===== src/rtl/synchronizer.sv =====
// Single-bit pin synchroniser: STAGES flops in series, preset to RESET_VALUE.
module synchronizer #(
  parameter int unsigned STAGES      = 2,
  parameter logic        RESET_VALUE = 1'b0
) (
  input  logic clk,
  input  logic reset_n,
  input  logic d,
  output logic q
);

  logic [STAGES-1:0] ff;

  always_ff @(posedge clk or negedge reset_n) begin
    if (!reset_n) begin
      ff <= {STAGES{RESET_VALUE}};
    end else begin
      ff <= {ff[STAGES-2:0], d};
    end
  end

  assign q = ff[STAGES-1];

endmodule


===== src/rtl/spi_device.sv =====
// SPI mode-0 slave front end oversampled in the clk domain: byte deserialiser
// for COPI, byte serialiser for CIPO with a one-deep response holding register.
module spi_device #(
  parameter int unsigned SYNC_STAGES = 2
) (
  input  logic       clk,
  input  logic       reset_n,
  input  logic       spi_sck,
  input  logic       spi_cs_n,
  input  logic       spi_copi,
  output logic       spi_cipo,
  output logic       spi_cipo_oe,
  output logic       cs_n,
  output logic [7:0] rx_data,
  output logic       rx_strobe,
  input  logic [7:0] tx_data,
  input  logic       tx_strobe
);

  localparam int unsigned BYTE_W = 8;
  localparam int unsigned CNT_W  = 3;

  typedef enum logic {
    IDLE,
    ACTIVE
  } state_t;

  state_t              state;
  logic                sck_sync;
  logic                cs_sync;
  logic                copi_sync;
  logic                sck_hist;
  logic                cs_hist;
  logic [CNT_W-1:0]    bit_count;
  logic [BYTE_W-1:0]   rx_shift;
  logic [BYTE_W-1:0]   tx_shift;
  logic [BYTE_W-1:0]   holding;
  logic                tx_pending;
  logic                rx_done;

  logic                sck_rise;
  logic                sck_fall;
  logic                cs_fall;
  logic                cs_rise;
  logic                last_bit;
  logic                byte_start;

  synchronizer #(.STAGES(SYNC_STAGES), .RESET_VALUE(1'b0)) u_sync_sck (
    .clk     (clk),
    .reset_n (reset_n),
    .d       (spi_sck),
    .q       (sck_sync)
  );

  synchronizer #(.STAGES(SYNC_STAGES), .RESET_VALUE(1'b1)) u_sync_cs (
    .clk     (clk),
    .reset_n (reset_n),
    .d       (spi_cs_n),
    .q       (cs_sync)
  );

  synchronizer #(.STAGES(SYNC_STAGES), .RESET_VALUE(1'b0)) u_sync_copi (
    .clk     (clk),
    .reset_n (reset_n),
    .d       (spi_copi),
    .q       (copi_sync)
  );

  // Edge pulses; SCK edges only count while the chip is selected.
  assign sck_rise = sck_sync & ~sck_hist & ~cs_sync;
  assign sck_fall = ~sck_sync & sck_hist & ~cs_sync;
  assign cs_fall  = cs_hist & ~cs_sync;
  assign cs_rise  = ~cs_hist & cs_sync;
  assign last_bit = (bit_count == CNT_W'(BYTE_W - 1));

  // A new transmit byte is loaded on frame entry and on every byte wrap.
  assign byte_start = ((state == IDLE) && cs_fall) ||
                      ((state == ACTIVE) && !cs_rise && sck_rise && last_bit);

  assign cs_n     = cs_sync;
  assign spi_cipo = tx_shift[BYTE_W-1];

  always_ff @(posedge clk or negedge reset_n) begin
    if (!reset_n) begin
      state       <= IDLE;
      sck_hist    <= 1'b0;
      cs_hist     <= 1'b1;
      bit_count   <= '0;
      rx_shift    <= '0;
      tx_shift    <= '0;
      holding     <= '0;
      tx_pending  <= 1'b0;
      rx_done     <= 1'b0;
      rx_data     <= '0;
      rx_strobe   <= 1'b0;
      spi_cipo_oe <= 1'b0;
    end else begin
      sck_hist  <= sck_sync;
      cs_hist   <= cs_sync;
      rx_done   <= 1'b0;
      rx_strobe <= rx_done;

      // Writes outside a byte start park in the holding register.
      if (tx_strobe && !byte_start) begin
        holding    <= tx_data;
        tx_pending <= 1'b1;
      end

      if (byte_start) begin
        tx_shift   <= tx_strobe ? tx_data : (tx_pending ? holding : '0);
        tx_pending <= 1'b0;
      end

      case (state)
        IDLE: begin
          if (cs_fall) begin
            state       <= ACTIVE;
            spi_cipo_oe <= 1'b1;
            bit_count   <= '0;
            rx_shift    <= '0;
          end
        end
        ACTIVE: begin
          // Deselect wins over any SCK edge in the same cycle.
          if (cs_rise) begin
            state       <= IDLE;
            spi_cipo_oe <= 1'b0;
            bit_count   <= '0;
            rx_shift    <= '0;
          end else if (sck_rise) begin
            rx_shift  <= {rx_shift[BYTE_W-2:0], copi_sync};
            bit_count <= bit_count + CNT_W'(1);
            if (last_bit) begin
              rx_data <= {rx_shift[BYTE_W-2:0], copi_sync};
              rx_done <= 1'b1;
            end
          end else if (sck_fall && (bit_count != '0)) begin
            // No shift on the fall after bit 8: the freshly loaded MSB stays out.
            tx_shift <= {tx_shift[BYTE_W-2:0], 1'b0};
          end
        end
        default: state <= IDLE;
      endcase
    end
  end

endmodule


===== config.mk =====
export PLATFORM = ihp-sg13g2
export DESIGN_NAME = spi_device
export DESIGN_NICKNAME = d
export VERILOG_FILES = /design/src/rtl/synchronizer.sv /design/src/rtl/spi_device.sv
export SDC_FILE = /design/constraint.sdc
export NUM_CORES = 1
export LEC_CHECK = 0
export BUFFER_PORTS_ARGS = -buffer_cell sg13g2_buf_2
export CELL_PAD_IN_SITES_DETAIL_PLACEMENT = 2
export CELL_PAD_IN_SITES_GLOBAL_PLACEMENT = 2
export CORE_MARGIN = 24
export CORE_UTILIZATION = 35
export CTS_BUF_LIST = sg13g2_buf_8 sg13g2_buf_16
export DETAILED_ROUTE_END_ITERATION = 12
export GPL_TIMING_DRIVEN = 0
export PLACE_DENSITY_LB_ADDON = 0.1
export SETUP_SLACK_MARGIN = 0.1
export SLEW_MARGIN = 30
export SYNTH_ARGS = -nofsm -noshare
export SYNTH_HDL_FRONTEND = slang
export SYNTH_SLANG_ARGS = --single-unit

===== constraint.sdc =====
create_clock -name clk -period 2.5 [get_ports clk]
set_input_delay 0.5 -clock clk [delete_from_list [all_inputs] [get_ports clk]]
set_output_delay 0.5 -clock clk [all_outputs]
set_load 0.03 [all_outputs]

== Yosys cells after proc, flatten, opt, wreduce, memory -nomap -nowiden ==
Index checks and enable logic that the tools add are counted.

* Flip-flop bits (word level): 47
* Output and inout bits: 12
* Input port bits: 14

* Reductions and logical operators: 14
* Equality and inequality tests: 4
* Multiplexer cells: 27
* Bitwise operators: 12
* $add $sub $neg: 1

{| class="wikitable"
|+ Operator list
! cell !! count
|-
| $mux W8 || 7
|-
| $mux W7 || 3
|-
| $pmux W7 S2 || 1
|-
| $mux W1 || 10
|-
| $mux W3 || 3
|-
| $and A1 B1 Y1 || 6
|-
| $logic_and A1 B1 Y1 || 6
|-
| $not A1 Y1 || 6
|-
| $pmux W3 S2 || 1
|-
| $pmux W1 S2 || 2
|-
| $reduce_and A2 Y1 || 2
|-
| $reduce_and A4 Y1 || 1
|-
| $add A3 B1 Y3 const B || 1
|-
| $eq A3 B3 Y1 const B || 1
|-
| $ne A3 B1 Y1 const B || 1
|-
| $reduce_bool A3 Y1 || 1
|-
| $logic_not A1 Y1 || 2
|-
| $ne A2 B1 Y1 const B || 1
|-
| $ne A2 B2 Y1 const B || 1
|-
| $reduce_bool A2 Y1 || 1
|-
| $logic_or A1 B1 Y1 || 1
|}

== Longest topological paths before layout ==
* Depth in word-level cells: 12
* Gate-level depth with buffers: 6
* Gate-level depth less buffers: 4

== By module ==
From an unflattened synthesis, not the netlist that was laid out.

* Cells, all modules: 162
* Area total of the unflattened synthesis: 3559.6 um2

{| class="wikitable"
|+ Modules (own cells, without submodules)
! module !! sequential area each (um2) !! times used !! cells an instance !! area an instance (um2)
|-
| spi_device || 2008.5 || 1 || 154 || 3251.1
|-
| synchronizer (u_sync_copi ...) || 98.0 || 2 || 2 || 98.0
|-
| synchronizer (u_sync_cs) || 98.0 || 1 || 4 || 112.5
|}

== Worst setup path before layout ==
OpenSTA, ideal clock, no wires.

* Path kind: input to register
* Start: input tx_strobe
* End: register holding[0]
* Required time: 2382 ps
* Setup time: 118 ps
* Arrival: 976 ps
* Path buffers: 2
* Cell stages on the path: 4
* Setup slack: 1406 ps
* Cells stage by stage: buf_1 -> nand3_1 -> buf_2 -> mux2_1

* Cells in the longest elaborated chain, start to end: 1

{| class="wikitable"
|+ RTL lines
! item !! line !! text
|-
| start: declaration || spi_device.sv:17 || <nowiki>input logic tx_strobe</nowiki>
|-
| $logic_and A1 B1 Y1 || spi_device.sv:104 || <nowiki>if (tx_strobe && !byte_start) begin</nowiki>
|-
| end signal: assignment || spi_device.sv:105 || <nowiki>holding <= tx_data;</nowiki>
|-
| end: declaration || spi_device.sv:37 || <nowiki>logic [BYTE_W-1:0] holding;</nowiki>
|}

Every way passes these cells.
A chain may end at the register's enable or synchronous reset.

== Final worst setup path ==
* Start: register bit_count[0]
* End: register rx_data[4]

* Cells in the longest elaborated chain, start to end: 2

{| class="wikitable"
|+ RTL lines
! item !! line !! text
|-
| start: declaration || spi_device.sv:34 || <nowiki>logic [CNT_W-1:0] bit_count;</nowiki>
|-
| start signal: assignment || spi_device.sv:132 || <nowiki>bit_count <= bit_count + CNT_W'(1);</nowiki>
|-
| $eq A3 B3 Y1 || spi_device.sv:74 || <nowiki>assign last_bit = (bit_count == CNT_W'(BYTE_W - 1));</nowiki>
|-
| $reduce_and A4 Y1 (no line) || -- ||
|-
| end signal: assignment || spi_device.sv:134 || <nowiki>rx_data <= {rx_shift[BYTE_W-2:0], copi_sync};</nowiki>
|-
| end: declaration || spi_device.sv:14 || <nowiki>output logic [7:0] rx_data,</nowiki>
|}

Every way passes these cells.

==> results.py <==
metrics = {
    "clock_tree": {
        "cts_tree": "done",
        "post_cts_setup_buffers": 0,
        "cts_sinks": 47,
        "cts_resized": 0,
        "cts_buffers": 9,
        "htree_num_levels": 3,
        "root_buffer": "sg13g2_buf_8",
        "cts-root-to-sink-buffers": 2,
        "postCtsHoldBufs": 0,
        "insertion_delay_ps": 170,
        "path_clk_slew_ps": 30,
    },
    "sta": {
        "headroom_to_the_max_slew_limit": 0.864,
        "timing.fmax_mhz": 678,
        "setup_viol": 0,
        "report.final.slew_viol_count": 0,
        "timing.final.crit_period_ps": 1470,
        "postLayoutSetupSlackWorst_ps": 1030,
        "hold_violations": 0,
        "fin_skew_ps": 1.89,
        "fin_crit_sh": 0.590,
        "worst_pin_slew_ps": 341,
        "drv_fanout": 0,
        "fin_tns_setup_ps": 0,
        "rsz0062_at_grt": "false",
    },
    "routing": {
        "detail_route.wirelength_microns": 6910,
        "route.detailed.drc": 0,
        "drt-pass1-iter-count": 4,
        "dr_total_vias": 1374,
        "routedWlPerCell_microns": 32.6,
        "drtIter0Drc": 40,
        "avgViaCountPerCell": 6.48,
        "antenna_left": 0,
    },
    "final_layout": {
        "num-nets-final": 227,
        "layout-area-overhead-vs-synth_pct": 15.5,
        "layout-drive-gt1-share": 0.208,
        "ant_diodes": 0,
        "final.fill_count": 632,
        "fin_cells": 212,
    },
    "floorplan": {
        "coreArea_sq_mm": 0.00991,
        "tap_cells": 0,
        "std_cell_rows": 26,
        "fp.dieArea_sq_mm": 0.0222,
        "chipHeight_microns": 149,
        "die_width_microns": 149,
        "top_level_ports": 26,
        "floorplan.initialDensity": 0.360,
    },
    "power": {
        "static_leakage_uw": 0.380,
        "power_per_cell_area_mw_per_mm2": 413,
        "max-vdd-ir-drop_mv": 3.12,
    },
    "synth": {
        "mapped_cells": 162,
        "netlist_area_sq_mm": 0.00357,
        "ys_warn_count": 1,
        "synth.lib_cells_used.distinct": 25,
        "synthesis.nets": 176,
        "synth_top_flop_cell": "sg13g2_dfrbpq_1",
        "ys_ff_latch": 47,
        "synth.yosys.seq_area_share": 0.645,
        "avgSynthCellArea_sq_um": 22.0,
    },
    "critical_path": {
        "cp_max_fo": 8,
        "slowest_stage_cell_crit_path": "sg13g2_dfrbpq_1",
        "setup.worst_path.start_class": "register",
        "worstSetupPathType": "reg -> reg",
        "timing.critical_path.cells": "and3_1 > nand4_1 > buf_4 > buf_1 > buf_4 > buf_1 > mux2_1",
        "crit_arrival_ps": 1530,
        "critical-path-max-stage-delay_ps": 250,
        "worst-endpoint-required_ps": 2550,
        "cp-end-kind": "register",
    },
    "placed_design": {
        "dp.cells": 202,
        "gp_routability_congestion": 0.498,
        "buffer_ports.inserted": 25,
        "dpl_worst_slack_ps": 1020,
        "dp.final_hpwl_microns": 5270,
    },
    "global_routing": {
        "grt_start_max_net_pins": 9,
        "antenna_found_initial": 0,
        "grt_use_total": 0.0457,
        "grt_pass1_wl_microns": 10900,
        "globalRoute.totalOverflow": 0,
        "first_global_vias": 1567,
    },
    "flow_run": {
        "drv_cap": 0,
    },
    "outcome": {
        "run_status": "complete, no violations",
    },
    "hold_path": {
        "hold_class": "reg -> reg",
    },
}
kinds of logic (layout without fill, tap and decap cells):
logic type | Yosys count | after routing | synth area share
DFF | 47 | 47 | 0.645
and+or+nand+nor | 39 | 39 | 0.102
AOI/OAI and AO/OA | 30 | 30 | 0.103
buffers and inverters | 28 | 78 | 0.0585
muxes | 18 | 18 | 0.0915
Yosys cell counts (3+ instances only):
cell type,instances,share of area
sg13g2_nor2_1,10,0.020
sg13g2_nand3_1,3,0.0076
sg13g2_inv_1,20,0.031
sg13g2_mux2_1,18,0.092
sg13g2_buf_4,3,0.012
sg13g2_o21ai_1,5,0.013
sg13g2_a22oi_1,8,0.024
sg13g2_and2_1,9,0.023
sg13g2_nor2b_1,3,0.0076
sg13g2_dfrbpq_1,47,0.65
sg13g2_a221oi_1,14,0.057
metal layers:
| layer | global-route usage | wire length, microns | share of wire |
|---|---|---|---|
| Metal5 | 0 | 0 | 0 |
| Metal4 | 0 | 70 | 0.010 |
| Metal3 | 0.0714 | 3130 | 0.45 |
| Metal2 | 0.116 | 3720 | 0.54 |
cells in the final DEF, fill, tap and decap left out, drive strengths merged:
cell    instances
nor4            1
o21ai           5
a22oi           8
buf            57
nor2           10
nand4           2
a21o            1
nand2b          2
nor3            1
a221oi         14
dfrbpq         47
nor2b           5
and2            9
nand2           3
and3            2
nand3           3
a21oi           2
mux2           18
or2             1
inv            21
critical path, delay by kind of cell (launching register included):
| family | cells | cell delay [ps] |
|---|---|---|
| muxes | 1 | 190 |
| and+or+nand+nor | 2 | 330 |
| buffers and inverters | 4 | 600 |
| DFF | 1 | 250 |
per-stage QoR:
stage	power, uW	hold WS, ps	util	cell area [sq um]
after floorplan	1200	184	-	3570
after global routing	1770	196	0.416	4120
after global placement	1250	184	0.383	3800
final	1700	192	0.416	4120
after detailed placement	1260	185	0.394	3900
after CTS	1720	194	0.416	4120
flip-flops by register name (all words and copies together), names as in the netlist:
register,flops
rx_done,1
rx_strobe,1
tx_shift,8
rx_shift,7
sck_hist,1
cs_hist,1
bit_count,3
rx_data,8
state,1
u_sync_copi.ff,2
u_sync_cs.ff,2
tx_pending,1
u_sync_sck.ff,2
spi_cipo_oe,1
holding,8
final timing paths:
check,startpoint,endpoint,slack (ps),depth (start not counted)
max,bit_count[0],rx_data[4],1030,7
min,u_sync_sck.ff[0],u_sync_sck.ff[1],190,0
max reg2reg,bit_count[0],rx_data[4],1030,7
min reg2reg,u_sync_sck.ff[0],u_sync_sck.ff[1],190,0
max in group asynchronous,reset_n,bit_count[2],1350,4
min in group asynchronous,reset_n,tx_pending,820,3
power breakdown:
group          internal [uW]  switching [uW]
clock                    266             188
combinational           59.6            69.6
sequential              1090            27.6
final cells by class:
| cell class | instances | area (sq um) | share of cell area |
|---|---|---|---|
| flip-flops and latches | 47 | 2300 | 0.559 |
| repair buffers | 40 | 336 | 0.0814 |
| clock buffers | 9 | 212 | 0.0515 |
| plain buffers | 8 | 99.8 | 0.0242 |
| multi-input cells | 87 | 1060 | 0.257 |
| clock inverters | 1 | 5.44 | 0.00132 |
| inverters | 20 | 109 | 0.0264 |
(Power assumes the default switching activity.)
